File: src/rtl/prog_loader_pkg.sv
// Shared definitions for the boot program loader: FSM encoding, default widths
// and the length-byte decoding rule.
package prog_loader_pkg;

    localparam int ADDR_W_DEF = 8;
    localparam int DATA_W_DEF = 8;
    localparam int CNT_W      = 9;

    typedef enum logic [2:0] {
        ST_IDLE = 3'd0,
        ST_LEN  = 3'd1,
        ST_DATA = 3'd2,
        ST_CSUM = 3'd3,
        ST_RUN  = 3'd4,
        ST_DONE = 3'd5,
        ST_ERR  = 3'd6
    } state_t;

    // A zero length byte stands for a full 256-byte image.
    function automatic logic [CNT_W-1:0] decode_len(input logic [7:0] b);
        return (b == 8'd0) ? 9'd256 : {1'b0, b};
    endfunction

endpackage

File: src/rtl/prog_loader.sv
// Streams a length-prefixed, checksummed program image into RAM while holding
// the CPU, then releases it with a single run pulse on a good checksum.
module prog_loader
    import prog_loader_pkg::*;
#(
    parameter int ADDR_W = ADDR_W_DEF,
    parameter int DATA_W = DATA_W_DEF
) (
    input  logic              clk,
    input  logic              rst,
    input  logic              start,
    input  logic              rx_valid,
    input  logic [DATA_W-1:0] rx_data,
    output logic              rx_ready,
    output logic [ADDR_W-1:0] mem_addr,
    output logic [DATA_W-1:0] mem_data,
    output logic              mem_wren,
    output logic              cpu_hold,
    output logic              cpu_run,
    output logic              done,
    output logic              err
);

    state_t            state_q, state_d;
    logic [CNT_W-1:0]  cnt_q, cnt_d;
    logic [DATA_W-1:0] acc_q, acc_d;
    logic [ADDR_W-1:0] addr_q, addr_d;
    logic [ADDR_W-1:0] wrAddr_q, wrAddr_d;
    logic [DATA_W-1:0] wrData_q, wrData_d;
    logic              wren_q, wren_d;
    logic              done_q, done_d;
    logic              err_q, err_d;
    logic              xfer;

    always_ff @(posedge clk or negedge rst) begin
        if (!rst) begin
            state_q  <= ST_IDLE;
            cnt_q    <= '0;
            acc_q    <= '0;
            addr_q   <= '0;
            wrAddr_q <= '0;
            wrData_q <= '0;
            wren_q   <= 1'b0;
            done_q   <= 1'b0;
            err_q    <= 1'b0;
        end else begin
            state_q  <= state_d;
            cnt_q    <= cnt_d;
            acc_q    <= acc_d;
            addr_q   <= addr_d;
            wrAddr_q <= wrAddr_d;
            wrData_q <= wrData_d;
            wren_q   <= wren_d;
            done_q   <= done_d;
            err_q    <= err_d;
        end
    end

    assign xfer = rx_valid && rx_ready;

    always_comb begin
        state_d  = state_q;
        cnt_d    = cnt_q;
        acc_d    = acc_q;
        addr_d   = addr_q;
        wrAddr_d = wrAddr_q;
        wrData_d = wrData_q;
        wren_d   = 1'b0;
        done_d   = done_q;
        err_d    = err_q;

        unique case (state_q)
            ST_IDLE, ST_DONE, ST_ERR: begin
                if (start) begin
                    state_d = ST_LEN;
                    cnt_d   = '0;
                    acc_d   = '0;
                    addr_d  = '0;
                    done_d  = 1'b0;
                    err_d   = 1'b0;
                end
            end
            ST_LEN: begin
                if (xfer) begin
                    cnt_d   = decode_len(rx_data[7:0]);
                    state_d = ST_DATA;
                end
            end
            ST_DATA: begin
                // The write itself is issued from registers one cycle later.
                if (xfer) begin
                    wrAddr_d = addr_q;
                    wrData_d = rx_data;
                    wren_d   = 1'b1;
                    addr_d   = addr_q + ADDR_W'(1);
                    acc_d    = acc_q + rx_data;
                    cnt_d    = cnt_q - CNT_W'(1);
                    if (cnt_q == CNT_W'(1)) begin
                        state_d = ST_CSUM;
                    end
                end
            end
            ST_CSUM: begin
                if (xfer) begin
                    if (rx_data == acc_q) begin
                        state_d = ST_RUN;
                    end else begin
                        state_d = ST_ERR;
                        err_d   = 1'b1;
                    end
                end
            end
            ST_RUN: begin
                state_d = ST_DONE;
                done_d  = 1'b1;
            end
            default: begin
                state_d = ST_IDLE;
            end
        endcase
    end

    assign rx_ready = (state_q == ST_LEN) || (state_q == ST_DATA) || (state_q == ST_CSUM);
    assign cpu_hold = rx_ready || (state_q == ST_RUN);
    assign cpu_run  = (state_q == ST_RUN);
    assign done     = done_q;
    assign err      = err_q;

    // The loader owns the RAM port only while the CPU is held.
    assign mem_wren = cpu_hold && wren_q;
    assign mem_addr = cpu_hold ? wrAddr_q : '0;
    assign mem_data = cpu_hold ? wrData_q : '0;

endmodule
File: config.mk
export PLATFORM = asap7
export DESIGN_NAME = prog_loader
export DESIGN_NICKNAME = d
export VERILOG_FILES = /design/src/rtl/prog_loader_pkg.sv /design/src/rtl/prog_loader.sv
export SDC_FILE = /design/constraint.sdc
export NUM_CORES = 1
export LEC_CHECK = 0
export ABC_CLOCK_PERIOD_IN_PS = 300
export BUFFER_PORTS_ARGS = -buffer_cell BUFx2_ASAP7_75t_R
export CORE_UTILIZATION = 33
export CORNER = BC
export DETAILED_ROUTE_END_ITERATION = 10
export PLACE_DENSITY = 0.59
export SLEW_MARGIN = 20
export SYNTH_ARGS = -nofsm -noshare
export SYNTH_HDL_FRONTEND = slang
export SYNTH_SLANG_ARGS = --single-unit
File: constraint.sdc
# times in ps, capacitances in fF
create_clock -name clk -period 300 [get_ports clk]
set_input_delay 15 -clock clk [delete_from_list [all_inputs] [get_ports clk]]
set_output_delay 15 -clock clk [all_outputs]
set_load 3 [all_outputs]
File: asap7_excerpts/config.mk
# Some lines of asap7/config.mk
# The design's config.mk overrides what is set with ?=.
export DONT_USE_CELLS          = *x1p*_ASAP7* *xp*_ASAP7*
export DONT_USE_CELLS          += SDF* ICG*
export IO_PLACER_H             ?= M4
export IO_PLACER_V             ?= M5
export MIN_ROUTING_LAYER       ?= M2
export MIN_CLK_ROUTING_LAYER   ?= M4
export MAX_ROUTING_LAYER       ?= M7
File: asap7_excerpts/tech.lef
# Some lines of asap7/lef/asap7_tech_1x_201209.lef
LAYER M2
  TYPE ROUTING ;
  DIRECTION HORIZONTAL ;
  WIDTH 0.018 ;
  PITCH 0.045 0.036 ;
END M2
LAYER M3
  TYPE ROUTING ;
  DIRECTION VERTICAL ;
  PITCH 0.036 ;
  WIDTH 0.018 ;
END M3
LAYER M4
  TYPE ROUTING ;
  DIRECTION HORIZONTAL ;
  PITCH 0.048 ;
  WIDTH 0.024 ;
END M4
LAYER M5
  TYPE ROUTING ;
  DIRECTION VERTICAL ;
  PITCH 0.048 ;
  WIDTH 0.024 ;
END M5
LAYER M6
  TYPE ROUTING ;
  DIRECTION HORIZONTAL ;
  PITCH 0.064 ;
  WIDTH 0.032 ;
END M6
LAYER M7
  TYPE ROUTING ;
  DIRECTION VERTICAL ;
  PITCH 0.064 ;
  WIDTH 0.032 ;
  TYPE ROUTING ;
  DIRECTION VERTICAL ;
END M7
# Some lines of asap7/lef/asap7sc7p5t_28_R_1x_220121a.lef
SITE asap7sc7p5t
  CLASS CORE ;
  SIZE 0.054 BY 0.270 ;
END asap7sc7p5t
File: asap7_excerpts/setRC.tcl
# Some lines of asap7/setRC.tcl
# kohm/um and fF/um, for estimates until the routed wires are extracted.
set_layer_rc -layer M2 -resistance 4.62311E-02 -capacitance 1.84542E-01
set_layer_rc -layer M3 -resistance 3.63251E-02 -capacitance 1.53955E-01
set_layer_rc -layer M4 -resistance 2.03083E-02 -capacitance 1.89434E-01
set_layer_rc -layer M5 -resistance 1.93005E-02 -capacitance 1.71593E-01
set_layer_rc -layer M6 -resistance 1.18619E-02 -capacitance 1.76146E-01
set_layer_rc -layer M7 -resistance 1.25311E-02 -capacitance 1.47030E-01
set_wire_rc -signal -resistance 3.23151E-02 -capacitance 1.73323E-01
set_wire_rc -clock -resistance 5.13971E-02 -capacitance 1.44549E-01
File: asap7_excerpts/cells.lib
/* An excerpt, not the whole library; the values are those that the flow read. It holds, for a
   selection of cell families, the type with the most total area after synthesis (run 1). It also
   covers part of the worst setup path after synthesis (run 1). Delay tables are given for some arcs
   of that path. Of an arc's conditions, only those that set its delay on the path are kept. The
   other tables are samples, cut to their first index points. All files have the units and
   conditions of the first. Everything else is left out. */
/* asap7/lib/NLDM/asap7sc7p5t_AO_RVT_FF_nldm_211120.lib.gz */
library (asap7sc7p5t_AO_RVT_FF_nldm_211120) {
  delay_model : table_lookup;
  capacitive_load_unit (1,ff);
  leakage_power_unit : "1pW";
  time_unit : "1ps";
  voltage_unit : "1V";
  nom_temperature : 0;
  nom_voltage : 0.77;
  operating_conditions (PVT_0P77V_0C) {
    process : 1;
    temperature : 0;
    voltage : 0.77;
  }
  power_lut_template (power_template_7x7_x1) {
    variable_1 : input_transition_time;
    variable_2 : total_output_net_capacitance;
  }
  cell (AO21x1_ASAP7_75t_R) {
    area : 0.08748;
    leakage_power () {
      value : 82.0151;
    }
    pin (Y) {
      direction : output;
      function : "(A1 * A2) + (B)";
      internal_power () {
        related_pin : "B";
        when : "(!A1 * !A2)";
        rise_power (power_template_7x7_x1) {
          index_1 ("5, 10");
          index_2 ("0.72, 1.44");
          values ( \
            "0.124563, 0.130423", \
            "0.118582, 0.123404" \
          );
        }
      }
    }
    pin (A1) {
      direction : input;
      capacitance : 0.620008;
    }
    pin (A2) {
      direction : input;
      capacitance : 0.634173;
    }
    pin (B) {
      direction : input;
      capacitance : 0.634463;
    }
  }
}
/* asap7/lib/NLDM/asap7sc7p5t_INVBUF_RVT_FF_nldm_220122.lib.gz */
library (asap7sc7p5t_INVBUF_RVT_FF_nldm_211120) {
  lu_table_template (delay_template_7x7_x1) {
    variable_1 : input_net_transition;
    variable_2 : total_output_net_capacitance;
  }
  cell (INVx1_ASAP7_75t_R) {
    area : 0.04374;
    pin (Y) {
      direction : output;
      function : "!A";
      timing () {
        related_pin : "A";
        timing_sense : negative_unate;
        timing_type : combinational;
        cell_fall (delay_template_7x7_x1) {
          index_1 ("5, 10, 20, 40, 80, 160, 320");
          index_2 ("0.72, 1.44, 2.88, 5.76, 11.52, 23.04, 46.08");
          values ( \
            "4.69356, 6.37879, 9.72935, 16.3992, 29.7051, 56.2699, 109.458", \
            "5.91043, 7.93671, 11.3697, 17.9746, 31.2557, 57.8164, 110.967", \
            "7.4414, 10.1602, 14.3589, 21.2492, 34.4354, 61.0358, 114.182", \
            "9.35102, 13.0167, 18.6943, 27.2499, 40.9069, 67.4718, 120.526", \
            "11.6061, 16.525, 24.021, 35.6269, 53.035, 80.1167, 133.667", \
            "14.0438, 20.6049, 30.6629, 45.8437, 69.4384, 104.651, 159.314", \
            "15.9662, 24.7547, 38.2493, 58.9832, 90.5531, 137.12, 207.424" \
          );
        }
      }
    }
    pin (A) {
      direction : input;
      capacitance : 0.683716;
    }
  }
}
/* asap7/lib/NLDM/asap7sc7p5t_OA_RVT_FF_nldm_211120.lib.gz */
library (asap7sc7p5t_OA_RVT_FF_nldm_211120) {
  cell (OAI21x1_ASAP7_75t_R) {
    area : 0.11664;
    leakage_power () {
      value : 91.5746;
    }
    pin (Y) {
      direction : output;
      function : "(!A1 * !A2) + (!B)";
    }
    pin (A1) {
      direction : input;
      capacitance : 1.23921;
    }
    pin (A2) {
      direction : input;
      capacitance : 1.07892;
    }
    pin (B) {
      direction : input;
      capacitance : 1.37889;
    }
  }
}
/* asap7/lib/NLDM/asap7sc7p5t_SIMPLE_RVT_FF_nldm_211120.lib.gz */
library (asap7sc7p5t_SIMPLE_RVT_FF_nldm_250407) {
  lu_table_template (delay_template_7x7) {
    variable_1 : input_net_transition;
    variable_2 : total_output_net_capacitance;
  }
  cell (MAJx2_ASAP7_75t_R) {
    area : 0.13122;
    pin (Y) {
      direction : output;
      function : "(A * B) + (A * C) + (B * C)";
      timing () {
        related_pin : "C";
        timing_sense : positive_unate;
        timing_type : combinational;
        when : "(!A * B)";
        cell_fall (delay_template_7x7) {
          index_1 ("5, 10, 20, 40, 80, 160, 320");
          index_2 ("1.44, 2.88, 5.76, 11.52, 23.04, 46.08, 92.16");
          values ( \
            "19.4787, 22.0238, 26.22, 33.548, 47.25, 74.1126, 127.639", \
            "20.8327, 23.3755, 27.5774, 34.9111, 48.6112, 75.4806, 129.027", \
            "23.2751, 25.8125, 30.0167, 37.3536, 51.0621, 77.9285, 131.46", \
            "27.2151, 29.8201, 34.1, 41.498, 55.2253, 82.0925, 135.631", \
            "32.8908, 35.6421, 40.0452, 47.5941, 61.4261, 88.3516, 141.877", \
            "41.1653, 44.1324, 48.7748, 56.5461, 70.5465, 97.4658, 151.056", \
            "53.8078, 57.1327, 62.2559, 70.4565, 84.713, 111.675, 165.274" \
          );
        }
      }
    }
    pin (A) {
      direction : input;
      capacitance : 0.660089;
    }
    pin (B) {
      direction : input;
      capacitance : 1.2507;
    }
    pin (C) {
      direction : input;
      capacitance : 1.07706;
    }
  }
  cell (NAND2x1_ASAP7_75t_R) {
    area : 0.08748;
    cell_leakage_power : 73.0228;
    leakage_power () {
      value : 73.0228;
    }
    pin (Y) {
      direction : output;
      function : "(!A) + (!B)";
    }
    pin (A) {
      direction : input;
      capacitance : 1.07898;
    }
    pin (B) {
      direction : input;
      capacitance : 1.08055;
    }
  }
  cell (NOR2x1_ASAP7_75t_R) {
    area : 0.08748;
    cell_leakage_power : 45.8729;
    leakage_power () {
      value : 45.8729;
    }
    pin (Y) {
      direction : output;
      function : "(!A * !B)";
    }
    pin (A) {
      direction : input;
      capacitance : 1.08944;
    }
    pin (B) {
      direction : input;
      capacitance : 1.10419;
    }
  }
  cell (XNOR2x2_ASAP7_75t_R) {
    area : 0.16038;
    pin (Y) {
      direction : output;
      function : "(A * B) + (!A * !B)";
      timing () {
        related_pin : "B";
        timing_sense : non_unate;
        timing_type : combinational;
        cell_rise (delay_template_7x7) {
          index_1 ("5, 10, 20, 40, 80, 160, 320");
          index_2 ("1.44, 2.88, 5.76, 11.52, 23.04, 46.08, 92.16");
          values ( \
            "20.2804, 22.5535, 26.6155, 34.3538, 49.5949, 79.9903, 140.713", \
            "21.748, 24.0141, 28.081, 35.8203, 51.0566, 81.4498, 142.173", \
            "24.3823, 26.647, 30.717, 38.4573, 53.7024, 84.1071, 144.818", \
            "27.984, 30.251, 34.3231, 42.0639, 57.2969, 87.6904, 148.423", \
            "33.1852, 35.4639, 39.5367, 47.2814, 62.5536, 92.9038, 153.617", \
            "40.6356, 42.9341, 47.0218, 54.7773, 70.0252, 100.459, 161.107", \
            "51.6216, 53.9281, 58.0407, 65.8239, 81.1063, 111.496, 172.279" \
          );
        }
      }
    }
    pin (A) {
      direction : input;
      capacitance : 1.08224;
    }
    pin (B) {
      direction : input;
      capacitance : 1.01434;
    }
  }
}
/* asap7/lib/NLDM/asap7sc7p5t_SEQ_RVT_FF_nldm_220123.lib */
library (asap7sc7p5t_SEQ_RVT_FF_nldm_220123) {
  power_lut_template (passive_power_template_7x1) {
    variable_1 : input_transition_time;
  }
  cell (DFFASRHQNx1_ASAP7_75t_R) {
    area : 0.37908;
    leakage_power () {
      value : 190.671;
    }
    pin (QN) {
      direction : output;
      function : "IQN";
    }
    pin (CLK) {
      direction : input;
      capacitance : 0.503152;
      internal_power () {
        when : "(!D * !RESETN * !SETN * !QN)";
        rise_power (passive_power_template_7x1) {
          index_1 ("5, 10");
          values ( \
            "0.3345, 0.32966" \
          );
        }
      }
    }
    pin (D) {
      direction : input;
      capacitance : 0.623429;
    }
    pin (RESETN) {
      direction : input;
      capacitance : 0.802909;
    }
    pin (SETN) {
      direction : input;
      capacitance : 1.16446;
    }
    ff (IQN,IQNN) {
      clear : "!SETN";
      clocked_on : "CLK";
      next_state : "!D";
      preset : "!RESETN";
    }
  }
}
## Word level (Yosys, flattened, before mapping)

Cells that the tools add are included.

| storage, ports and cells | value |
|---|---|
| register bits after elaboration | 47 |
| word-level logic and storage cells | 70 |
| input port bits | 12 |
| output and inout bits | 22 |

| cells by class | value |
|---|---|
| reduce and logical (&&, ||, !) cells | 18 |
| multiplexer cells | 26 |
| add/subtract/negate cells | 3 |
| equal/unequal tests | 14 |

Operator list:

| kind | count |
|---|---|
| $mux 8 | 5 |
| $mux 9 | 4 |
| $pmux 8 s2 | 2 |
| $pmux 9 s3 | 1 |
| $mux 3 | 5 |
| $pmux 3 s5 | 1 |
| $ne 2x2->1 const B | 6 |
| $eq 3x3->1 const B | 3 |
| $eq 9x1->1 const B | 1 |
| $sub 9x1->9 const B | 1 |
| $add 8x1->8 const B | 1 |
| $add 8x8->8 | 1 |
| $eq 8x8->1 | 1 |
| $logic_not 8->1 | 1 |
| $reduce_and 4->1 | 2 |
| $eq 3x2->1 const B | 2 |
| $reduce_bool 2->1 | 3 |
| $mux 1 | 5 |
| $reduce_and 5->1 | 1 |
| $pmux 1 s2 | 2 |
| $reduce_and 2->1 | 2 |
| $eq 3x1->1 const B | 1 |
| $logic_not 3->1 | 1 |
| $logic_or 1x1->1 | 3 |
| other kinds (5) | 6 |

## Depth between registers and ports, before layout

Gate-level depths: netlist (run 1).

| depth | value |
|---|---|
| word-level depth | 6 |
| mapped depth | 10 |
| mapped depth without buffers | 10 |

## Worst setup path after synthesis (run 1)

No wires, ideal clock.

| timing path | value |
|---|---|
| path type | register to register |
| start | register acc_q[0] |
| end | register acc_q[6] |
| slack | 76.5 ps |
| data arrival time | 208.7 ps |
| path buffers | 0 |
| library setup time | 14.8 ps |
| required time | 285.2 ps |
| period minus slack after synthesis | 223.5 ps |
| stages on the path, launching flop included | 11 |
| cell sequence | DFFASRHQNx1 > INVx1 > AND2x2 > FAx1 > INVx1 > MAJx2 > AO221x1 > NAND2x1 > XNOR2x2 > AND3x1 > AO21x1 |

| on the way | value |
|---|---|
| word-level cells in the longest chain between the ends | 3 |

Ends and longest elaborated chain:

| item | line | source |
|---|---|---|
| start: declaration | prog_loader.sv:26 | `logic [DATA_W-1:0] acc_q, acc_d;` |
| start signal: assignment | prog_loader.sv:39 | `acc_q <= '0;` |
| start signal: assignment | prog_loader.sv:49 | `acc_q <= acc_d;` |
| $add 8x8->8 | prog_loader.sv:96 | `acc_d = acc_q + rx_data;` |
| $mux 8 | prog_loader.sv:91 | `if (xfer) begin` |
| $pmux 8 s2 | prog_loader.sv:72 | `unique case (state_q)` |

Every way passes these cells. The select of a mux whose other input is x is not followed.
A chain may end at the register's enable or synchronous reset.

## Final worst setup path (run 1)

| timing path | value |
|---|---|
| start | register state_q[1] |
| end | output port mem_data[2] |

| on the way | value |
|---|---|
| word-level cells in the longest chain between the ends | 5 |
| elaborated cells between the ends (all ways) | 8 |
| those cells by class | eq/ne: 4; mux: 1; reduce/logical: 3 |

Ends and longest elaborated chain:

| item | line | source |
|---|---|---|
| start: declaration | prog_loader.sv:24 | `state_t state_q, state_d;` |
| start signal: assignment | prog_loader.sv:47 | `state_q <= state_d;` |
| $eq 3x1->1 or $eq 3x2->1 (tied branches) | prog_loader.sv:123 | `assign rx_ready = (state_q == ST_LEN) \|\| (state_q == ST_DATA) \|\| (state_q == ST_CSUM);` |
| $logic_or 1x1->1 (2 in a row) | prog_loader.sv:123 |  |
| $logic_or 1x1->1 (*) | prog_loader.sv:124 | `assign cpu_hold = rx_ready \|\| (state_q == ST_RUN);` |
| $mux 8 (*) | prog_loader.sv:132 | `assign mem_data = cpu_hold ? wrData_q : '0;` |
| end: declaration | prog_loader.sv:16 | `output logic [DATA_W-1:0] mem_data,` |

Every way passes the cells marked *; elsewhere a longest branch is shown, timed or not.

## Cells and area after synthesis (run 1), for the excerpt's cell types

Instances and area:

| cell | count | area (um2) |
|---|---|---|
| DFFASRHQNx1 | 47 | 17.817 |
| AO21x1 | 35 | 3.062 |
| NOR2x1 | 28 | 2.449 |
| OAI21x1 | 19 | 2.216 |
| NAND2x1 | 21 | 1.837 |
| XNOR2x2 | 11 | 1.764 |
| INVx1 | 30 | 1.312 |
| MAJx2 | 4 | 0.525 |
| types not in the excerpt (31) | 124 | 13.049 |
| total | 319 | 44.032 |

## Slew, load and delay along the worst setup path after synthesis (run 1)

No wires, ideal clock.

| start of the path | value |
|---|---|
| path type | register to register |
| launch clock arrival | 0.0 ps |

Arcs:

| cell | timing arc | edges | input slew (ps) | load (fF) | arc delay (ps) | arrival at the output (ps) |
|---|---|---|---|---|---|---|
| DFFASRHQNx1 | CLK -> QN | rise -> rise | 0.0 | 3.02 | 45.3 | 45.3 |
| INVx1 | A -> Y | rise -> fall | 28.2 | 1.19 | 10.3 | 55.5 |
| AND2x2 | A -> Y | fall -> fall | 12.4 | 1.65 | 17.6 | 73.1 |
| FAx1 | CI -> CON | fall -> rise | 7.8 | 1.70 | 19.5 | 92.7 |
| INVx1 | A -> Y | rise -> fall | 35.5 | 1.08 | 10.6 | 103.3 |
| MAJx2 | C -> Y | fall -> fall | 13.1 | 1.61 | 21.9 | 125.2 |
| AO221x1 | B2 -> Y | fall -> fall | 9.3 | 1.05 | 21.8 | 147.0 |
| NAND2x1 | A -> Y | fall -> rise | 10.4 | 1.01 | 10.3 | 157.3 |
| XNOR2x2 | B -> Y | rise -> rise | 12.0 | 1.72 | 22.7 | 180.1 |
| AND3x1 | C -> Y | rise -> rise | 9.8 | 0.63 | 17.4 | 197.5 |
| AO21x1 | B -> Y | rise -> rise | 9.0 | 0.62 | 11.3 | 208.7 |

| at the end point | value |
|---|---|
| data arrival time | 208.7 ps |
| required time | 285.2 ps |
| slack | 76.5 ps |

==> flow_results.org, run 1 <==
** Floorplanning
- Die Wd :: 13.6 um
- DIE AREA :: 184 sq um
- Placeable core region :: 130 sq um
- Y dimension of the die :: 13.6 um
- Standard-cell rows :: 42
- In this run the count of I/O pins placed on the die edge is 34.
- Starting density of the core :: 33.8%

** Global route
- Entering global routing, the biggest net connects 48 pins.
- Overflow left after global routing :: 0
- The first global-routing pass estimated 1360 um of wire.
- Global-route total usage across every layer :: 5.64%
- The via count of the first global-routing pass is 2,893.

** Finish
- The net count of the finished layout is 411.
- Post-layout instance area :: 51.2 sq um
- The finished layout holds 483 standard cells, fillers aside.
- Filler instances :: 665
- Area growth, synth to finish :: 16.2%
- Cells with a size suffix above 1 make up 27.1% of the layout.
- Number of diodes added for antenna fixing :: 0

** STA
- The worst pin sits at a relative slew slack of 49.5%.
- Final hold slack :: -1.29 ps
- Setup violations remaining at the end of the flow were counted as 0.
- The hold violation total from the final report is 4.
- Setup repair after global routing left no endpoint under its margin.
- Clock skew on the completed layout was measured at 2.51 ps.
- Crit share post-route :: 87.1%
- The routed design could run at a clock period as short as 261 ps.
- Actual slew at the worst max-slew pin :: 161 ps
- Setup TNS :: 0 ps
- Timing would allow up to 3830 MHz.
- Count of pins over their slew limit :: 0

** Synthesis
- Counting flops and latches in the post-synthesis netlist gives 47.
- Dividing the synthesized area by the synthesized cell count gives 0.138 sq um.
- Cells after synthesis :: 319
- The synthesized netlist contains 39 unique library cells.
- Library cell with the highest instance count after synthesis :: DFFASRHQNx1
- Count of synthesis-stage warnings from yosys :: 1
- For this run, the leading register cell type out of synthesis is DFFASRHQNx1.
- The synthesized design devotes to its leading area cell type 40.5% of total area.
- Share of the yosys chip area belonging to registers :: 40.5%
- Sorting the synthesized cells by area gives the leading types as DFFASRHQNx1, AO21x1, NOR2x1.
- Of all flip-flops after synthesis, the portion carrying an async set or reset was 100%.
- Counting instances in the post-synthesis netlist gives the leading cell types as DFFASRHQNx1, AO21x1, INVx1, NOR2x1, NAND2x1.
- DFFASRHQNx1 takes more of the synthesized area than any other cell.
- Summing every instance area after synthesis gives 44.0 sq um.

** Clock tree
- The cell sitting at the root of the clock tree is a BUFx4.
- Clock transition at the registers of the reported paths :: 21 ps
- Number of clock buffers inserted by TritonCTS :: 5
- # clock sinks :: 47
- Clock tree from TritonCTS :: built
- Deepest level of the CTS H-tree :: 2
- Clock insertion delay at the later pin of the skew report :: 43 ps
- Counting along the longest clock path gives a buffer depth of 2.

** Critical path
- At the worst endpoint, the arrival time is 246 ps.
- Data on the critical path is required at its endpoint by 285 ps.
- Startpoint Class :: register
- Crit end category :: primary output
- Setup CP Type :: reg2out
- Along the worst path, the maximum fanout reaches 18.

** Status
- The flow ran to the end, but the final reports show violations.
- The checks that failed: negative hold slack.

** Route
- Detailed router's first-iteration violation count :: 95
- Number of remaining DRC errors :: 0
- Routed vias :: 3,119
- Remaining antenna violation count after routing :: 0
- Dividing the detail-routed wire length by the instance count gives 1.68 um.
- The detailed router put a total of 328 um of wire on M2.
- The first detailed-routing pass took 4 iterations.
- M4 Wirelength :: 59 um
- In the detailed route, the total length drawn on M3 is 407 um.
- Vias per cell :: 6.46
- The final layout contains routed wiring with a total length of 812 um.
- Highest metal layer used by the detailed router :: M5

** Job
- The tool flagged a number of max-cap violations equal to 0.

** Hold path
- Worst min path class :: in2async

** Power and ir drop
- Pleak :: 24.5 nW
- Switching power total :: 0.629 mW
- Of the total power, registers draw 32.4%.
- Internal portion of total power :: 0.828 mW
- Switching power as a share of total power :: 43.2%
- Worst IR Drop VDD :: 5.90 mV
- The share of total power dissipated in combinational logic is 56.9%.
- Areal power density over the cells :: 28,500 mW/mm^2
- Clock share of power :: 10.7%

** Placement
- Buffers added on ports :: 33
- Cell area after placement :: 49.5 sq um
- Final RePlAce weighted congestion :: 0.518
- After legalization and detailed placement, the total HPWL measured 597 um.
- Once placement completed, the tool counted placed cells totaling 466.
==> cell families (layout without fill, tap and decap cells) <==
group / Yosys count / after routing / synth area share (%)
compound gates: 105 / 105 / 25.5
xor+xnor: 15 / 15 / 5.56
fa+ha+maj: 5 / 5 / 1.66
buf+inv: 53 / 87 / 7.38
flops: 47 / 47 / 40.5
other cells: 1 / 47 / 0.0993
simple gates: 93 / 93 / 19.3
==> metal layers <==
metal / GRT usage (%) / vias to the layer above
M2: 12.9 / 1743
M5: 1.04 / 0
M7: 0 / -
M1: - / 1199
M4: 1.46 / 20
M6: 0 / 0
M3: 11.9 / 157
==> registers in the layout, indices dropped and copies added (netlist names) <==
signal	cells
cnt_q	9
wrData_q	8
done	1
addr_q	8
wren_q	1
wrAddr_q	8
state_q	3
err	1
acc_q	8
==> per-stage QoR <==
step | power (mW) | setup WS (ps) | utilization, % | hold slack, ps
after floorplan | 1.19 | 76.5 | - | -1.90
after detailed placement | 1.31 | 68.1 | 38.0 | 38.6
after CTS | 1.47 | 40.6 | 39.2 | 2.26
final | 1.46 | 38.6 | 39.2 | -1.29
after global placement | 1.31 | 69.8 | 38.0 | 38.1
after global routing | 1.52 | 30.9 | 39.2 | 3.66
==> cell usage in the layout (no fill, tap or decap), drive strengths merged, types with 4 or more instances in the layout <==
cell type   n
AND2        6
AND3       15
AND4        5
AO21       36
AO22        4
AO32        7
AOI21      10
BUF        54
DFFASRHQN  47
INV        33
MAJ         4
NAND2      22
NOR2       28
OA21       19
OAI21      19
OR3         6
OR4         6
TIEHI      47
XNOR2      14
==> power by group through the flow <==
stage               logic (mW)  registers, mW  clock network, mW
floorplan                0.734          0.454                  0
global placement         0.827          0.478                  0
detailed placement       0.831          0.480                  0
CTS                      0.835          0.473              0.160
global route             0.871          0.481              0.167
finish                   0.828          0.472              0.157
==> worst max-delay path, cell delays in order (launching register included) <==
cell and delay [ps]:
DFFASRHQNx1 65, NAND2x1 31, OR2x2 23, AND2x2 39
NOR2x1 14, BUFx2 20
==> cell type report <==
class	count	area (sq um)	area share (%)
inverter	32	1.44	2.82
multi-input combinational	218	22.9	44.8
tie	47	2.06	4.02
tap	84	2.45	4.79
sequential	47	17.8	34.8
clock buffer	7	0.919	1.79
clock inverter	1	0.0729	0.142
timing repair buffer	47	3.50	6.84
==> path summary, 6_finish.rpt <==
kind	endpoint	start	cells after the start	slack, ps
setup / recovery	mem_data[2]	state_q[1]	5	39
hold / removal	wrData_q[6]	rst	1	-1
setup reg to reg	acc_q[6]	acc_q[0]	10	65
hold reg to reg	done	done	1	38
max in group asynchronous	state_q[0]	rst	1	270
min in group clk	cnt_q[4]	rx_data[4]	4	3
==> what timing repair did <==
| action | CTS | global route |
|---|---|---|
| gates resized for setup | 0 | 0 |
| setup buffers | 0 | 0 |
| hold buffers | 9 | 0 |
| endpoints found under the hold margin | 11 | 0 |
Note: power is estimated with default switching activity, not from simulation.
==> inputs of run 2 (changes only) <==
- ABC_CLOCK_PERIOD_IN_PS: 300 -> 260
- clock period: 300 -> 260 ps (I/O delays scaled with it)
==> run 2 against run 1 <==
The flow still finishes with violations (negative hold slack). First-iteration DRC count down 44%. Register-to-register slack worse by 43 ps. Sequential power is 15% higher. Via count increased by 0.64%. Worst setup slack lost 30 ps. Utilization is 0.27 points higher. Critical path depth unchanged. Final cell count is 0.83% higher. Combinational power up 18%. Sequential share of layout area fell by 0.24 points. Design area rose by 0.68%. Hold slack got worse by 0.27 ps. Largest power group unchanged. Highest routed layer unchanged.
==> flow_results.org, run 2 (synthesized netlist as in run 1, its figures left out) <==
** Status
- The flow ran to the end, but the final reports show violations.
- The final reports fail on negative hold slack.

** Critical path
- Traced cell by cell, the critical path runs through NAND2x1, OR2x2, AND2x2, NOR2x1, BUFx2.
- Data on the critical path arrives at its endpoint at 238 ps.
- Slowest stage delay, CP :: 58 ps
- Among all stages on the critical path, the largest delay is contributed by DFFASRHQNx1.
- Worst endpoint required time :: 247 ps
- The kind of cell with the highest combined delay along the critical path is simple AND/OR/NAND/NOR gates.
- RR Startpoint :: acc_q[0]
- Maximum fanout encountered on the critical timing path :: 18
- Depth of the most critical reg-to-reg path :: 10
- CP bufs+invs :: 1
- Critical Path Source :: state_q[1]
- The worst setup path is launched from a register.
- The worst setup path is captured at a primary output.
- The critical path is of the reg2out type.
- Worst reg2reg endpoint :: acc_q[6]
- R2R setup slack :: 23 ps

** Finish
- Post-layout instance area :: 51.5 sq um
- At the end of the flow the core is filled with cells to 39.5%.
- Register area :: 17.8 sq um
- Fraction of final layout cells with drive strength greater than 1 :: 27.8%
- Combined area of the multi-input logic cells :: 22.9 sq um
- Layout net count :: 415
- Max FFs per register :: 9
- Number of diodes added for antenna fixing :: 0
- Filler instances :: 659
- Area growth, synth to finish :: 17.0%
- Register name with the most flops :: cnt_q
- In the layout the commonest cells are DFFASRHQNx1, TIEHIx1, BUFx2.

** Clock tree
- TritonCTS built the clock tree.
- Clock-pin slew was measured on the worst setup and hold paths at 21 ps.
- Deepest level of the CTS H-tree :: 2
- The clock drives 47 sinks.
- Post-cts sizing count :: 0
- Root buffer cell :: BUFx4
- Number of clock buffers inserted by TritonCTS :: 5
- Clock latency on the worst-skew pair, taken at its later pin, is 44 ps.
- Clock Path Buffers :: 2

** Floorplanning
- For this configuration, the core starts out at a cell density of 33.8%.
- Measured along the x axis, the die boundary spans 13.6 um.
- Standard-cell rows :: 42
- The die covers 184 sq um.
- Y dimension of the die :: 13.6 um
- In this run the count of I/O pins placed on the die edge is 34.
- Placeable core region :: 130 sq um

** Route
- Number of remaining DRC errors :: 0
- Detailed router's first-iteration violation count :: 53
- The first TritonRoute pass finished after 3 iterations.
- M4 Wirelength :: 63 um
- Dividing the detail-routed wire length by the instance count gives 1.70 um.
- Routed vias :: 3,139
- Remaining antenna violation count after routing :: 0
- In the routed layout, each cell is associated on average with a via count of 6.45.
- Total Routed Length :: 827 um
- The routed design uses 422 um of M3 wire.
- The highest metal layer carrying signal wires in the routed design is M5.
- In the final routing, the length of wire on M2 measures 324 um.

** STA
- Timing would allow up to 3980 MHz.
- Final hold slack :: -1.56 ps
- Setup TNS :: 0 ps
- Number of endpoints with negative hold slack in the final report :: 5
- For the pin with the worst max-slew slack, the measured transition is 156 ps.
- Shortest period the worst path allows :: 251 ps
- Worst-case headroom to the max-slew limit :: 51.1%
- Setup repair after global routing left no endpoint under its margin.
- The final max-slew violation count came to 0.
- Crit share post-route :: 96.6%
- Setup violations remaining at the end of the flow were counted as 0.
- Between clock sinks in the finished design, the worst skew comes to 3.57 ps.

** Global route
- Pin count of the biggest net entering global routing :: 48
- The first global-routing pass estimated 1340 um of wire.
- Global routing used 5.62% of the available tracks.
- The via count of the first global-routing pass was 2,917.
- Summed over all layers, the global routing overflow is 0.

** Power and ir drop
- In this run the power spent charging and discharging nets is 0.734 mW.
- In this run the power density over the cells is 33,100 mW/mm^2.
- In this run the static leakage power is 24.8 nW.
- The clock network burns 10.7% of the power.
- Worst IR Drop VDD :: 6.77 mV
- Of the total power, combinational logic draws 57.5%.
- Internal portion of total power :: 0.970 mW
- Of the total power, registers draw 31.8%.
- Switching power as a share of total power :: 43.1%

** Job
- Max-cap violations in this run came to 0.

** Placement
- Final HPWL from detailed placement :: 593 um
- Cell area after placement :: 49.6 sq um
- Port buffering added 33 buffers.
- The congestion estimate from routability-driven global placement came to 0.524.

** Hold path
- The min-delay analysis places its worst path in the category in2async.
==> run 2: cell types whose count changed in the layout (fill, tap and decap cells not counted), sizes merged <==
cell | before | now
BUF | 54 | 58
==> run 2: power by group through the flow <==
stage | Combinational (mW) | Clock, mW | Sequential [mW]
global route | 1.03 | 0.193 | 0.550
detailed placement | 0.963 | 0 | 0.556
floorplan | 0.847 | 0 | 0.524
finish | 0.980 | 0.182 | 0.541
CTS | 0.967 | 0.186 | 0.549
global placement | 0.958 | 0 | 0.555
==> run 2: repair_timing <==
action / in CTS / in global routing
endpoints found under the setup margin: 0 / 18
hold buffers: 9 / 0
endpoints found under the hold margin: 11 / 0
setup buffers: 0 / 3
==> run 2: metrics by stage <==
| step | hold slack [ps] | setup slack [ps] | instances | power, mW |
|---|---|---|---|---|
| floorplan | -3.90 | 36.5 | 365 | 1.37 |
| global placement | 37.7 | 25.3 | 467 | 1.51 |
| detailed placement | 37.1 | 26.4 | 467 | 1.52 |
| CTS | 0.103 | 0.0680 | 484 | 1.70 |
| global route | 0.586 | 0.489 | 487 | 1.77 |
| finish | -1.56 | 8.88 | 487 | 1.70 |
==> run 2: per-layer routing <==
metal | track usage, % | vias up
M7 | 0 | -
M3 | 12.0 | 133
M1 | - | 1209
M6 | 0 | 0
M5 | 1.20 | 0
M2 | 12.5 | 1778
M4 | 1.48 | 19
==> run 2: how the worst max path moves through the flow <==
stage	endpoint	slack (ps)	cells past startpoint
5_1_grt	mem_data[6]	0.5	5
4_1_cts	mem_data[6]	0.07	5
3_3_place_gp	acc_q[6]	25	10
2_1_floorplan	acc_q[6]	36	10
6_report	mem_data[6]	9	5
3_5_place_dp	acc_q[6]	26	10
==> run 2: layout make-up <==
type | instances | share of cell area (%)
well taps | 84 | 4.75
multi-input cells | 218 | 44.5
clock buffers | 7 | 1.78
tie cells | 47 | 3.99
inverters | 32 | 2.80
clock inverters | 1 | 0.141
flip-flops and latches | 47 | 34.6
repair buffers | 51 | 7.47
==> inputs of run 3 (changes only) <==
- HOLD_SLACK_MARGIN: not set -> 15.0
==> run 3 against run 2 <==
The run now ends clean. Wire length grew 3.4%. Hold slack gained 16 ps. Non-clock buffer count grew 16. Largest cell class unchanged. Sequential share of layout area shrank 0.77 points. Via count grew 2.1%. Global-route usage grew 0.18 points. Worst setup slack gained 0.13 ps. Fmax is essentially flat.
==> flow_results.org, run 3 (synthesized netlist as in run 1, its figures left out) <==
** Status
- The flow ran to the end, and the final reports show no timing, DRC or antenna violations.

** Clock tree
- Clock tree from TritonCTS :: built
- Clock insertion delay at the later pin of the skew report :: 45 ps
- The number of gates resized after CTS was 0.
- Number of clock buffers inserted by TritonCTS :: 5
- Deepest level of the CTS H-tree :: 2
- The tree is rooted in a BUFx4.
- In this run the deepest clock path goes through 2 buffers.
- The tree built by TritonCTS fans out to 47 sinks.
- Clock transition at the registers of the reported paths :: 22 ps

** Floorplanning
- Starting density of the core :: 33.8%
- In this run the vertical extent of the chip is 13.6 um.
- After floorplanning, the core was sized to cover 130 sq um.
- Ports :: 34
- The die covers 184 sq um.
- Die Wd :: 13.6 um
- Standard-cell rows :: 42

** Critical path
- Setup CP Type :: reg2out
- The worst setup path is captured at a primary output.
- On the worst path, the slowest cell contributes a delay of 58 ps.
- Data on the critical path is required at its endpoint by 247 ps.
- STA classifies the critical path startpoint as a register.
- Cell Chain, Critical Path :: NAND2x1, OR2x2, AND2x2, NOR2x1, BUFx2
- Of all nets on the critical path, the largest fanout is 18.
- CP bufs+invs :: 1
- Kind of cell adding the most delay to the critical path :: simple AND/OR/NAND/NOR gates
- R2R setup slack :: 23 ps
- CP arrival :: 238 ps
- Cell type of the slowest stage on the worst timing path :: DFFASRHQNx1

** Global route
- Global-route total usage across every layer :: 5.80%
- Entering global routing, the biggest net connects 37 pins.
- Via count of the first global-routing pass :: 2,955
- Global-route wire length before repair :: 1380 um
- Summed over all layers, the global routing overflow is 0.

** Power and ir drop
- Switching power total :: 0.737 mW
- Pleak :: 25.6 nW
- Areal power density over the cells :: 32,500 mW/mm^2
- Clock share of power :: 10.7%
- Internal power comes to 0.975 mW.
- Total power for the finished layout comes to 1.71 mW.
- The worst-case IR drop observed on VDD is 6.77 mV.
- Sequential cells burn 31.6% of the power.
- Portion of total power attributed to combinational logic :: 57.7%
- Switching power as a share of total power :: 43.0%

** Route
- Before antenna repair, the detailed router went through 2 iterations.
- Using the TritonRoute via totals, the vias-per-cell ratio works out to 6.37.
- The detail route stage leaves a number of antenna-violating nets equal to 0.
- Detailed routing placed a total of 430 um of wire on M3.
- M4 Wirelength :: 70 um
- Detailed router's first-iteration violation count :: 64
- Detailed routing inserted a total of 3,206 vias.
- The detailed router put a total of 341 um of wire on M2.
- Dividing the detail-routed wire length by the instance count gives 1.70 um.
- Wires add up to 855 um.
- Number of remaining DRC errors :: 0

** STA
- After layout, the minimum clock period comes to 251 ps.
- The final max-slew violation count came to 0.
- Final setup vio count :: 0
- Static timing analysis puts the maximum clock frequency at 3980 MHz.
- Final hold analysis gives a worst-case slack of 14.6 ps.
- For the final database, setup skew stands at 3.85 ps.
- Setup repair after global routing missed its margin :: false
- Setup total negative slack on the finished layout was measured at 0 ps.
- Actual slew at the worst max-slew pin :: 126 ps
- Worst-case headroom to the max-slew limit :: 60.6%
- Number of endpoints with negative hold slack in the final report :: 0
- Of the available clock period, the critical path in the final layout requires 96.5%.

** Finish
- Filler instances :: 662
- Layout net count :: 431
- Fraction of final layout cells with drive strength greater than 1 :: 30.5%
- The register with the most flip-flops in the layout has 9 of them.
- Combined area of the multi-input logic cells :: 22.9 sq um
- From synthesis to final layout, the design area changed by 19.7%.
- cnt_q holds more flip-flops than any other register.
- Number of diodes added for antenna fixing :: 0
- In the final layout, flip-flops and latches occupy 17.8 sq um.
- Most frequent cells in the layout :: BUFx2, DFFASRHQNx1, TIEHIx1
- The library cell used most frequently in the layout, excluding fill and tap cells, is BUFx2.

** Job
- Max-cap violations in this run came to 0.

** Placement
- Routability-driven placement finished with a final weighted congestion of 0.524.
- Final HPWL from detailed placement :: 593 um
- Buffers added on ports :: 33

** Hold path
- The tightest min-delay check is of the in2reg type.
## run 3: cell types whose count changed in the layout (fill, tap and decap cells not counted)
cell / previous run / this run
BUFx2: 42 / 58
## run 3: worst min-delay path, stage by stage
cell and delay, ps:
BUFx2 10, BUFx2 19, AO32x1 17, AO21x1 14
## run 3: layer usage
layer	GRT usage [%]	up-vias	share of wire, %
M3	12.2	149	50
M4	1.44	19	8.2
M5	1.02	0	1.5
M1	-	1239	-
M6	0	0	0
M7	0	-	0
M2	13.5	1799	40
## run 3: metrics by stage
| step | worst slack (ps) | area (sq um) | std cells | utilization, % |
|---|---|---|---|---|
| final | 9.01 | 52.7 | 503 | 40.4 |
| after global routing | 0.805 | 52.7 | 503 | 40.4 |
| after CTS | 0.0680 | 52.4 | 500 | 40.2 |
| after detailed placement | 26.4 | 49.6 | 467 | 38.0 |
| after global placement | 25.3 | 49.6 | 467 | 38.0 |
| after floorplan | 36.5 | 46.0 | 365 | - |
## run 3: layout make-up
class | count | share of cell area [%]
Clock inverter | 1 | 0.138
Multi-Input combinational cell | 218 | 43.5
Tap cell | 84 | 4.65
Clock buffer | 7 | 1.74
Inverter | 32 | 2.74
Sequential cell | 47 | 33.8
Timing Repair Buffer | 67 | 9.52
Tie cell | 47 | 3.90
## run 3: final timing paths
kind                                 start           to  cells after the start
worst max-delay path            state_q[1]  mem_data[6]                      5
worst min-delay path            rx_data[3]     cnt_q[3]                      4
worst max register to register    acc_q[0]     acc_q[6]                     10
worst min register to register        done         done                      1
max in group asynchronous              rst     cnt_q[2]                      5
min in group asynchronous              rst  wrData_q[5]                      4
## run 3: what timing repair did
action / in CTS / in global routing
hold endpoints to repair: 77 / 0
endpoints found under the setup margin: 0 / 18
setup buffers: 0 / 3
hold buffers: 25 / 0
## run 3: power groups by stage
stage,logic (mW),registers (mW),clock network [mW]
after floorplan,0.847,0.524,0
after global placement,0.958,0.555,0
after detailed placement,0.963,0.556,0
after CTS,0.975,0.548,0.186
after global routing,1.03,0.550,0.193
final,0.988,0.541,0.183
